File: src/rtl/axi_lite_pkg.sv
// Shared AXI4-Lite constants and the line-writer state encoding.
// Latency: n/a (declarations only).
// Backpressure: n/a.
package axi_lite_pkg;

   // Write/read response codes
   localparam logic [1:0] OKAY   = 2'b00;
   localparam logic [1:0] EXOKAY = 2'b01;
   localparam logic [1:0] SLVERR = 2'b10;
   localparam logic [1:0] DECERR = 2'b11;

   // Unprivileged, secure, data access
   localparam logic [2:0] AXI_PROT = 3'b000;

   // Line writer control states
   typedef enum logic [1:0] {
      IDLE      = 2'd0,
      ADDR_DATA = 2'd1,
      RESP      = 2'd2,
      DONE      = 2'd3
   } wr_state_t;

endpackage

File: src/rtl/axi_lite_line_writer.sv
// Writes one captured cache line to memory as LINE_WORDS single-beat AXI4-Lite writes.
// Latency: 2 cycles per beat with an always-ready slave; done pulses 2*LINE_WORDS+1 cycles after start.
// Backpressure: AW and W each hold until their own ready; B is awaited for as long as the slave needs.
module axi_lite_line_writer
   import axi_lite_pkg::*;
#(
   parameter int ADDR_WIDTH = 32,
   parameter int DATA_WIDTH = 32,
   parameter int LINE_WORDS = 16
) (
   input  logic                             i_clk,
   input  logic                             i_arst,
   input  logic                             i_start,
   input  logic [ADDR_WIDTH-1:0]            i_base_addr,
   input  logic [LINE_WORDS*DATA_WIDTH-1:0] i_line_data,
   output logic                             o_busy,
   output logic                             o_done,
   output logic                             o_error,
   output logic [ADDR_WIDTH-1:0]            o_awaddr,
   output logic [2:0]                       o_awprot,
   output logic                             o_awvalid,
   input  logic                             i_awready,
   output logic [DATA_WIDTH-1:0]            o_wdata,
   output logic [DATA_WIDTH/8-1:0]          o_wstrb,
   output logic                             o_wvalid,
   input  logic                             i_wready,
   input  logic [1:0]                       i_bresp,
   input  logic                             i_bvalid,
   output logic                             o_bready
);

   localparam int BEAT_W = $clog2(LINE_WORDS);
   localparam int OFF_W  = $clog2(LINE_WORDS * DATA_WIDTH / 8);
   // Clears the byte offset within the line so the first beat lands on the line boundary
   localparam logic [ADDR_WIDTH-1:0] ALIGN_MASK = ~ADDR_WIDTH'((64'd1 << OFF_W) - 64'd1);
   localparam logic [ADDR_WIDTH-1:0] ADDR_STEP  = ADDR_WIDTH'(DATA_WIDTH / 8);
   localparam logic [BEAT_W-1:0]     LAST_BEAT  = BEAT_W'(LINE_WORDS - 1);

   wr_state_t             state_q;
   wr_state_t             state_d;
   logic [BEAT_W-1:0]     beat_q;
   logic [BEAT_W-1:0]     beat_inc;
   logic [ADDR_WIDTH-1:0] addr_q;
   logic [DATA_WIDTH-1:0] line_q [LINE_WORDS];
   logic [DATA_WIDTH-1:0] wdata_q;
   logic                  awvalid_q;
   logic                  wvalid_q;
   logic                  aw_done_q;
   logic                  w_done_q;
   logic                  error_q;
   logic                  aw_hs;
   logic                  w_hs;
   logic                  b_hs;

   assign beat_inc = beat_q + 1'b1;

   // State register; reset abandons any line in flight
   always_ff @(posedge i_clk or posedge i_arst) begin
      if (i_arst) begin
         state_q <= IDLE;
      end else begin
         state_q <= state_d;
      end
   end

   // Next-state and handshake decode; valids come from flops so no ready reaches a valid
   always_comb begin
      state_d  = state_q;
      aw_hs    = awvalid_q & i_awready;
      w_hs     = wvalid_q & i_wready;
      b_hs     = 1'b0;
      o_bready = 1'b0;
      case (state_q)
         IDLE: begin
            if (i_start) begin
               state_d = ADDR_DATA;
            end
         end
         ADDR_DATA: begin
            // AW and W may complete on the same edge or on different edges in either order
            if ((aw_done_q | aw_hs) & (w_done_q | w_hs)) begin
               state_d = RESP;
            end
         end
         RESP: begin
            o_bready = 1'b1;
            b_hs     = i_bvalid;
            if (i_bvalid) begin
               state_d = (beat_q == LAST_BEAT) ? DONE : ADDR_DATA;
            end
         end
         DONE: begin
            state_d = IDLE;
         end
         default: begin
            state_d = IDLE;
         end
      endcase
   end

   // Line capture, beat advance, channel valids and sticky error
   always_ff @(posedge i_clk or posedge i_arst) begin
      if (i_arst) begin
         beat_q    <= '0;
         addr_q    <= '0;
         wdata_q   <= '0;
         awvalid_q <= 1'b0;
         wvalid_q  <= 1'b0;
         aw_done_q <= 1'b0;
         w_done_q  <= 1'b0;
         error_q   <= 1'b0;
         for (int k = 0; k < LINE_WORDS; k++) begin
            line_q[k] <= '0;
         end
      end else begin
         case (state_q)
            IDLE: begin
               if (i_start) begin
                  for (int k = 0; k < LINE_WORDS; k++) begin
                     line_q[k] <= i_line_data[k*DATA_WIDTH +: DATA_WIDTH];
                  end
                  beat_q    <= '0;
                  addr_q    <= i_base_addr & ALIGN_MASK;
                  wdata_q   <= i_line_data[DATA_WIDTH-1:0];
                  error_q   <= 1'b0;
                  awvalid_q <= 1'b1;
                  wvalid_q  <= 1'b1;
                  aw_done_q <= 1'b0;
                  w_done_q  <= 1'b0;
               end
            end
            ADDR_DATA: begin
               if (aw_hs) begin
                  awvalid_q <= 1'b0;
                  aw_done_q <= 1'b1;
               end
               if (w_hs) begin
                  wvalid_q <= 1'b0;
                  w_done_q <= 1'b1;
               end
            end
            RESP: begin
               if (b_hs) begin
                  // Errors are recorded but never cut the line short
                  if (i_bresp != OKAY) begin
                     error_q <= 1'b1;
                  end
                  if (beat_q != LAST_BEAT) begin
                     beat_q    <= beat_inc;
                     addr_q    <= addr_q + ADDR_STEP;
                     wdata_q   <= line_q[beat_inc];
                     awvalid_q <= 1'b1;
                     wvalid_q  <= 1'b1;
                     aw_done_q <= 1'b0;
                     w_done_q  <= 1'b0;
                  end
               end
            end
            default: begin
            end
         endcase
      end
   end

   assign o_busy    = (state_q != IDLE);
   assign o_done    = (state_q == DONE);
   assign o_error   = error_q;
   assign o_awaddr  = addr_q;
   assign o_awprot  = AXI_PROT;
   assign o_awvalid = awvalid_q;
   assign o_wdata   = wdata_q;
   assign o_wstrb   = '1;
   assign o_wvalid  = wvalid_q;

endmodule

File: config.mk
export PLATFORM = asap7
export DESIGN_NAME = axi_lite_line_writer
export DESIGN_NICKNAME = d
export VERILOG_FILES = /design/src/rtl/axi_lite_pkg.sv /design/src/rtl/axi_lite_line_writer.sv
export SDC_FILE = /design/constraint.sdc
export NUM_CORES = 1
export LEC_CHECK = 0
export BUFFER_PORTS_ARGS = -buffer_cell BUFx2_ASAP7_75t_R
export CAP_MARGIN = 20
export CORE_MARGIN = 1.2
export CORE_UTILIZATION = 32
export CORNER = BC
export DETAILED_ROUTE_END_ITERATION = 8
export GPL_ROUTABILITY_DRIVEN = 0
export GPL_TIMING_DRIVEN = 1
export PLACE_DENSITY = 0.58
export REMOVE_ABC_BUFFERS = 1
export SLEW_MARGIN = 20
export SYNTH_ARGS = -nofsm -noshare
export SYNTH_HDL_FRONTEND = slang
export SYNTH_SLANG_ARGS = --single-unit
File: constraint.sdc
# times in ps, capacitances in fF
create_clock -name i_clk -period 1410 [get_ports i_clk]
set_clock_uncertainty 10 [all_clocks]
set_input_delay 141 -clock i_clk [delete_from_list [all_inputs] [get_ports i_clk]]
set_output_delay 141 -clock i_clk [all_outputs]
set_load 2 [all_outputs]
==> results of run 1 <==
[where the power goes]
group          leakage (nW)  internal [W]  switching [W]
registers              72.1       0.00110       0.000240
logic                   185      0.000919       0.000788
clock network          14.0      0.000273       0.000236
total                   271       0.00229        0.00126
[state kept, by name (all words and copies together) (netlist names)]
name and cells:
o_wdata 32, o_wvalid 1, o_awaddr 30, state_q 2, beat_q 4, w_done_q 1
aw_done_q 1, line_q 512, o_error 1, o_awvalid 1
[logic make-up after synthesis]
kind of cell           after synthesis
buffers and inverters              597
XOR/XNOR                             1
other                                2
AND/OR/NAND/NOR                   1036
flip-flops                         585
AO/OA/AOI/OAI                      991
[worst paths after layout]
| path | cells after the start | end |
|---|---|---|
| max | 4 | o_bready |
| min | 1 | o_awaddr[21] |
| max reg2reg | 7 | line_q[26] |
| min reg2reg | 1 | o_awaddr[21] |
| max in group asynchronous | 6 | o_awaddr[14] |
| min in group asynchronous | 2 | line_q[230] |
[layer usage]
metal / vias to the layer above / share of wire (%) / global-route usage, %
M2: 19024 / 39 / 21.92
M7: - / 0 / 0
M5: 2 / 5.4 / 2.876
M3: 1984 / 43 / 16.41
M6: 0 / 0 / 0
M1: 12175 / - / -
M4: 417 / 12 / 3.830
[metrics by stage]
stage / power [W] / instance area, sq um / setup TNS [ps] / std cells / util [%]
CTS: 0.003554 / 536.5 / 0 / 4594 / 37.87
global placement: 0.003035 / 521.8 / 0 / 4533 / 36.84
floorplan: 0.003610 / 462.9 / -74728 / 3539 / -
detailed placement: 0.003044 / 521.8 / 0 / 4533 / 36.84
global route: 0.003686 / 537.8 / 0 / 4598 / 37.96
finish: 0.003553 / 537.8 / 0 / 4598 / 37.96
[layout make-up]
type / count / area (sq um) / share of cell area (%)
multi-input cells: 2028 / 200.8 / 37.34
inverters: 332 / 14.58 / 2.711
clock buffers: 51 / 13.57 / 2.524
repair buffers: 650 / 49.85 / 9.270
tie cells: 594 / 25.98 / 4.831
clock inverters: 10 / 1.094 / 0.2033
flip-flops and latches: 585 / 221.8 / 41.24
well taps: 348 / 10.15 / 1.887
[layout by cell type, fill, tap and decap left out, drive strengths merged, types with 56 or more instances in the layout]
| cell type | n |
|---|---|
| INV | 341 |
| OA21 | 529 |
| BUF | 701 |
| AO221 | 65 |
| DFFASRHQN | 585 |
| TIEHI | 589 |
| OA211 | 296 |
| OR3 | 147 |
| AO21 | 56 |
| NAND2 | 785 |
==> metrics.txt, run 1 <==
FF+latch count, synth=585; Yosys top cell area share=48.51%; most common cell in the synthesized netlist=NAND2x1; die height=40.20 um; failing checks=max-slew violations; RSZ-0062 raised after global routing=no; nets=4778; Setup-failing EPs final=0; XOR/XNOR Fraction of Synth Area=0.03508%; crit path max-delay cell type=NAND2x1; total track usage=9.088%; setup bufs post-CTS=0; clock slew at reported path FFs=15 ps; root buf cell=BUFx8; clock sink total=585; kind of critical path=flop to output pin; Worst-Margin Slew=320.6 ps; Power Dens Cells=6608 nW/um^2; startpoint type of the worst setup path=flop; CP Cell Sequence=INVx1, NAND2x1, INVx1, BUFx2; gr ovfl total=0; cts hold-fix bufs=0; total die area=1616 sq um; share of cells above drive strength 1=37.72%; fillers=7022; pin count of the biggest net entering global routing=128; clock tree from TritonCTS=built; PortBufs=613; FF-to-FF setup slack=824 ps; CP startpoint=state_q[1]; WP data required=1259 ps; Tmin final=612.2 ps; deepest level of the CTS H-tree=2; cell row count=139; M4 wire length=1568 um; Critical Path Fanout Max=25; Final Hold Vio Count=0; total I/O pin count=629; min-delay src=o_awaddr[21]; delay of the slowest cell on the worst path=114 ps; P_leak=271.0 nW; vias in the first global route=29236; Remaining DRCs=0; Slew Limit Fails=5; post-synthesis cell count=3212; Initial Util=32.27%; area fraction in compound gates after synthesis=23.85%; type of the most critical hold path=flop to flop; Seq/Total Area, Yosys=48.51%; dpl ws=837.6 ps; Num CTS Buffers=35; drt initial violations=897; core area=1417 sq um; Detailed Place HPWL=8357 um; simple-gate share of the synthesized area=20.00%; Post-Syn Area per Cell=0.1423 sq um; synthesis-to-finish area growth=17.64%; Main synth FF type=DFFASRHQNx1; worst r2r src=state_q[1]; later-pin clock latency in the skew report=74 ps; Worst Path Arrival=461 ps; post-route setup slack=797.8 ps; Routed WL per cell=2.757 um; Slew headroom=-0.1804%; Max Root-Sink Buffers=3; Bufs and invs on worst path=3; antenna-violating nets left=0; leading area contributor after synthesis=DFFASRHQNx1; via count=33602; CP delay by family, top=buffers and inverters; crit path capture type=output pin; Netlist cell types=36; most frequent CP cell=INVx1; Final period util=43.42%; vias per cell=7.308; WL M2=4926 um; Worst VDD drop=2.641 mV; post-CTS sizing=0; largest family of logic cells by synthesized area=compound AO/OA/AOI/OAI gates; n_diodes=0; fmax=1.633 GHz; Horiz. Die Dim=40.20 um; WL M3=5502 um; first-pass GRT wire length=18250 um; status=complete, but fails checks; drt first pass iters=4; # Max-Cap Violations=0; Routed WL=12680 um; largest cells by area after synthesis=DFFASRHQNx1 49%, NAND2x1 15%, OA21x2 12%; post-synthesis async set-or-reset flop share=100.0%; Synth top cells by count=785 x NAND2x1, 585 x DFFASRHQNx1, 529 x OA21x2, 332 x INVx1, 296 x OA211x2; mapped cell area=457.1 sq um; adder-cell share of the synthesized area=0%; Yosys warning count=1; Min Hold Slack=31.11 ps
Note: power is estimated with default switching activity, not from simulation.
==> run 2, diff against run 1 <==
==> constraint.sdc (replaced) <==
# times in ps, capacitances in fF
create_clock -name i_clk -period 607 [get_ports i_clk]
set_clock_uncertainty 10 [all_clocks]
set_input_delay 60.7 -clock i_clk [delete_from_list [all_inputs] [get_ports i_clk]]
set_output_delay 60.7 -clock i_clk [all_outputs]
set_load 2 [all_outputs]
==> metrics.txt, run 2 (synthesis results as in run 1) <==
status=complete, no violations; Max Root-Sink Buffers=3 (unchanged); combinational power share=49.4% (+1.3 points); WL M3=6250 um (+14%); Psw=0.003016 W (+140%); Power Dens Cells=13710 nW/um^2 (+110%); total I/O pin count=629 (unchanged); CP Cell Sequence=INVx1, BUFx3, OR2x6, BUFx6f, NAND2x1, OA21x2; M4 wire length=1461 um (-6.8%); Initial Util=32.27% (unchanged); Final Util=43.68% (+5.7 points); Flop pwr share=36.7% (-0.9 points); clock tree from TritonCTS=built; Routed WL per cell=2.348 um (-15%); root buf cell=BUFx8; core area=1417 sq um (unchanged); # Max-Cap Violations=0 (unchanged); CP delay by family, top=buffers and inverters; Remaining DRCs=0 (unchanged); fmax=2.406 GHz; clock slew at reported path FFs=22 ps (+7 ps); total die area=1616 sq um (unchanged); Worst Path Arrival=461 ps (about the same); nets=5876 (+23%); cts hold-fix bufs=928 (+928); delay of the slowest cell on the worst path=77 ps (-37 ps); Setup TNS=0 ps (unchanged); Routed WL=13370 um (+5.5%); n_diodes=0 (unchanged); Multi-input gate area=200.8 sq um (unchanged); pin count of the biggest net entering global routing=110 (-14%); startpoint type of the worst setup path=flop; Num CTS Buffers=35 (unchanged); RSZ-0062 raised after global routing=no; fillers=7060 (+0.54%); total track usage=9.577% (+0.49 points); max reg flops=512 (unchanged); type of the most critical hold path=primary input to flop; commonest non-fill, non-tap cell in the layout=BUFx2; most frequent cells in the layout=1678 x BUFx2, 785 x NAND2x1, 589 x TIEHIx1; via count=38768 (+15%); Critical Path Fanout Max=109 (+340%); Setup-failing EPs final=0 (unchanged); Horiz. Die Dim=40.20 um (unchanged); Min Hold Slack=2.866 ps (-28.25 ps); PortBufs=613 (unchanged); Pint=0.005471 W (+140%); Final Hold Vio Count=0 (unchanged); Slew Limit Fails=0 (-5); vias per cell=6.806 (-6.9%); first-pass GRT wire length=19680 um (+7.8%); Detailed Place HPWL=8789 um (+5.2%); Slew headroom=15.13% (+15 points); later-pin clock latency in the skew report=76 ps (+2 ps); Sw Ratio=35.54% (-0.045 points); die height=40.20 um (unchanged); vias in the first global route=34353 (+18%); drt first pass iters=6 (+2); WL M2=5158 um (+4.7%); synthesis-to-finish area growth=35.37%; post-CTS sizing=0 (unchanged); setup bufs post-CTS=0 (unchanged); gr ovfl total=0 (unchanged); Worst VDD drop=7.525 mV (+180%); Worst-Margin Slew=271.6 ps (-48.98 ps); FF/Latch Area=221.8 sq um (unchanged); WP data required=653 ps (-606 ps); clock network power share=14.0% (-0.3 points); crit path max-delay cell type=DFFASRHQNx1; Final period util=68.48%; share of cells above drive strength 1=50.50% (+13 points); antenna-violating nets left=0 (unchanged); Bufs and invs on worst path=3 (unchanged); Largest Register=line_q; kind of critical path=flop to flop; crit path capture type=flop; drt initial violations=875 (-2.5%); P_leak=322.7 nW (+19%); Total Power=0.008487 W (+140%); cell row count=139 (unchanged); deepest level of the CTS H-tree=2 (unchanged); clock sink total=585 (unchanged); Tmin final=415.6 ps
[run 2: stage by stage]
| stage | instance area (sq um) | worst slack [ps] | std cells |
|---|---|---|---|
| 6_report | 618.8 | 191.4 | 5696 |
| 2_1_floorplan | 462.9 | -1081 | 3539 |
| 3_5_place_dp | 526.4 | 233.8 | 4573 |
| 5_1_grt | 618.8 | 202.7 | 5696 |
| 3_3_place_gp | 525.7 | 226.6 | 4571 |
| 4_1_cts | 608.6 | 234.4 | 5562 |
[run 2: area by class of cell]
class,count,area share (%)
clock buffers,54,2.255
repair buffers,1748,21.17
multi-input cells,2028,32.45
clock inverters,7,0.09424
well taps,348,1.640
flip-flops and latches,585,35.84
tie cells,594,4.199
inverters,332,2.356
[run 2: per-layer routing]
metal / track usage [%] / share of wire (%) / vias to the layer above
M5: 2.237 / 3.7 / 6
M4: 2.816 / 11 / 406
M7: 0 / 0 / -
M3: 18.64 / 47 / 2354
M2: 23.32 / 39 / 21631
M6: 0 / 0 / 0
M1: - / - / 14371
[run 2: final timing paths]
| kind | from | to | slack (ps) | depth (start not counted) |
|---|---|---|---|---|
| min reg2reg | o_awaddr[6] | o_awaddr[6] | 32 | 1 |
| min | i_base_addr[24] | o_awaddr[24] | 3 | 4 |
| min in group asynchronous | i_arst | line_q[408] | 15 | 4 |
| max | state_q[1] | line_q[186] | 191 | 6 |
| max in group asynchronous | i_arst | line_q[485] | 389 | 6 |
| max reg2reg | state_q[1] | line_q[186] | 191 | 6 |
[run 2: power by group through the flow]
| stage | clock network, W | registers [W] | logic [W] |
|---|---|---|---|
| floorplan | 0 | 0.00331 | 0.00430 |
| global placement | 0 | 0.00315 | 0.00395 |
| detailed placement | 0 | 0.00315 | 0.00396 |
| CTS | 0.00120 | 0.00312 | 0.00416 |
| global route | 0.00124 | 0.00316 | 0.00439 |
| finish | 0.00118 | 0.00311 | 0.00419 |
[run 2: worst reg2reg max path: cells and delay by family, from the launching register on]
kind            cells  stage delay (ps)
compound gates      1               20
buf+inv             3              151
flops               1               77
simple gates        2              141
==> run 3, diff against run 2 <==
--- a/config.mk
+++ b/config.mk
@@ -13,7 +13,7 @@
 export DETAILED_ROUTE_END_ITERATION = 8
 export GPL_ROUTABILITY_DRIVEN = 0
 export GPL_TIMING_DRIVEN = 1
-export PLACE_DENSITY = 0.58
+export PLACE_DENSITY = 0.6
 export REMOVE_ABC_BUFFERS = 1
 export SLEW_MARGIN = 20
 export SYNTH_ARGS = -nofsm -noshare
==> constraint.sdc (replaced) <==
# times in ps, capacitances in fF
create_clock -name i_clk -period 330 [get_ports i_clk]
set_clock_uncertainty 10 [all_clocks]
set_input_delay 33 -clock i_clk [delete_from_list [all_inputs] [get_ports i_clk]]
set_output_delay 33 -clock i_clk [all_outputs]
set_load 2 [all_outputs]
==> metrics.txt, run 3 (synthesis results as in run 1) <==
status=complete, no violations; root buf cell=BUFx8; Tmin final=297.5 ps (-118.2 ps); Worst Path Arrival=353 ps (-108 ps); Remaining DRCs=0 (unchanged); first-pass GRT wire length=20090 um (+2.1%); vias per cell=6.578 (-3.3%); FF-to-FF setup slack=33 ps (-159 ps); share of cells above drive strength 1=58.71% (+8.2 points); max reg flops=512 (unchanged); startpoint type of the worst setup path=flop; worst r2r src=beat_q[0]; Placed Cells=4633 (+1.3%); r2r worst-path depth=6 (unchanged); fmax=3.362 GHz (+40%); deepest level of the CTS H-tree=2 (unchanged); most frequent cells in the layout=2685 x BUFx2, 785 x NAND2x1, 589 x TIEHIx1; clock slew at reported path FFs=13 ps (-8 ps); crit path capture type=flop; later-pin clock latency in the skew report=79 ps (+3 ps); Finished Cell Area=697.6 sq um (+13%); Setup-failing EPs final=0 (unchanged); type of the most critical hold path=primary input to flop; PortBufs=613 (unchanged); Routed WL per cell=2.245 um (-4.4%); dpl ws=50.67 ps (-183.2 ps); nets=6940 (+18%); Largest Register=line_q; RSZ-0062 raised after global routing=no; core area=1417 sq um (unchanged); total I/O pin count=629 (unchanged); # Max-Cap Violations=0 (unchanged); Routed WL=15180 um (+13%); clock sink total=585 (unchanged); WP data required=386 ps (-267 ps); antenna-violating nets left=0 (unchanged); setup bufs post-CTS=0 (unchanged); die height=40.20 um (unchanged); Min-Delay Endpoint=line_q[348]; vias in the first global route=34985 (+1.8%); Num CTS Buffers=35 (unchanged); Detailed Place HPWL=9303 um (+5.8%); pin count of the biggest net entering global routing=74 (-33%); Worst-Margin Slew=176.9 ps (-94.68 ps); Power Dens Cells=24860 nW/um^2 (+81%); Area after DPL=532.4 sq um (+1.2%); drt initial violations=1017 (+16%); cts hold-fix bufs=939 (+1.2%); n_diodes=0 (unchanged); Max Root-Sink Buffers=3 (unchanged); post-CTS sizing=0 (unchanged); gr ovfl total=0 (unchanged); Finished Layout Cells=6758 (+19%); post-route setup slack=32.52 ps (-158.8 ps); Critical Path Fanout Max=47 (-57%); Worst VDD drop=11.90 mV (+58%); commonest non-fill, non-tap cell in the layout=BUFx2; Initial Util=32.27% (unchanged); Horiz. Die Dim=40.20 um (unchanged); drt first pass iters=4 (-2); kind of critical path=flop to flop; Final period util=90.15% (+22 points); total die area=1616 sq um (unchanged); clock tree from TritonCTS=built; total track usage=9.790% (+0.21 points); hold path depth=5 (+1); Slew headroom=44.72% (+30 points); via count=44457 (+15%); min-delay src=i_line_data[188]; R2R Path End=o_wdata[20]; P_leak=378.1 nW (+17%); Slew Limit Fails=0 (unchanged); synthesis-to-finish area growth=52.59%; Final Hold Vio Count=0 (unchanged); cell row count=139 (unchanged)
run 3: changes by cell type in the layout (fill, tap and decap cells not counted), moves of 2 or more:
cell / change
BUFx2: +1007
BUFx3: +45
BUFx6f: +16
INVx3: -2
BUFx16f: -4
run 3: through the flow:
step           setup TNS, ps  hold slack, ps  power, W  util, %
2_1_floorplan       -1196170           26.42   0.01147        -
3_3_place_gp               0           30.99   0.01315    37.59
3_5_place_dp               0           31.59   0.01319    37.59
4_1_cts                    0          -44.71   0.01636    43.44
5_1_grt                    0          -6.105   0.01789    49.24
6_report                   0          0.5202   0.01734    49.24
run 3: worst max path at each step:
| stage | start | to | slack [ps] | cells past startpoint |
|---|---|---|---|---|
| global placement | beat_q[0] | o_wdata[13] | 53 | 7 |
| detailed placement | state_q[1] | o_wdata[22] | 51 | 7 |
| floorplan | beat_q[1] | o_wdata[0] | -1358 | 5 |
| global route | state_q[1] | o_bready | 27 | 4 |
| CTS | state_q[1] | o_bready | 38 | 4 |
| finish | beat_q[0] | o_wdata[20] | 33 | 6 |
run 3: area by class of cell:
class | count | area, sq um
Multi-Input combinational cell | 2028 | 200.8
Clock inverter | 3 | 0.2479
Timing Repair Buffer | 2812 | 209.8
Inverter | 332 | 14.58
Tie cell | 594 | 25.98
Clock buffer | 56 | 14.26
Sequential cell | 585 | 221.8
Fill cell | 6538 | 719.1
Tap cell | 348 | 10.15
run 3: per-layer routing:
| metal | up-vias | GRT usage [%] | wire length (um) |
|---|---|---|---|
| M2 | 24318 | 23.75 | 5366 |
| M4 | 465 | 2.920 | 1769 |
| M6 | 2 | 0 | 0 |
| M7 | - | 0.06167 | 10 |
| M3 | 3173 | 19.19 | 7444 |
| M1 | 16497 | - | - |
| M5 | 2 | 2.127 | 584 |
run 3: report_power, final:
| group | switching, W | total (W) | leakage (nW) | internal (W) |
|---|---|---|---|---|
| Sequential | 0.00105 | 0.00574 | 72.1 | 0.00468 |
| Combinational | 0.00404 | 0.00942 | 292 | 0.00538 |
| Clock | 0.000983 | 0.00219 | 14.2 | 0.00121 |
run 3: worst max-delay path: stages (launching register included):
cell,delay [ps]
DFFASRHQNx1,58
BUFx3,26
BUFx6f,17
OA211x2,63
OR3x1,25
AO221x1,22
OA211x2,26
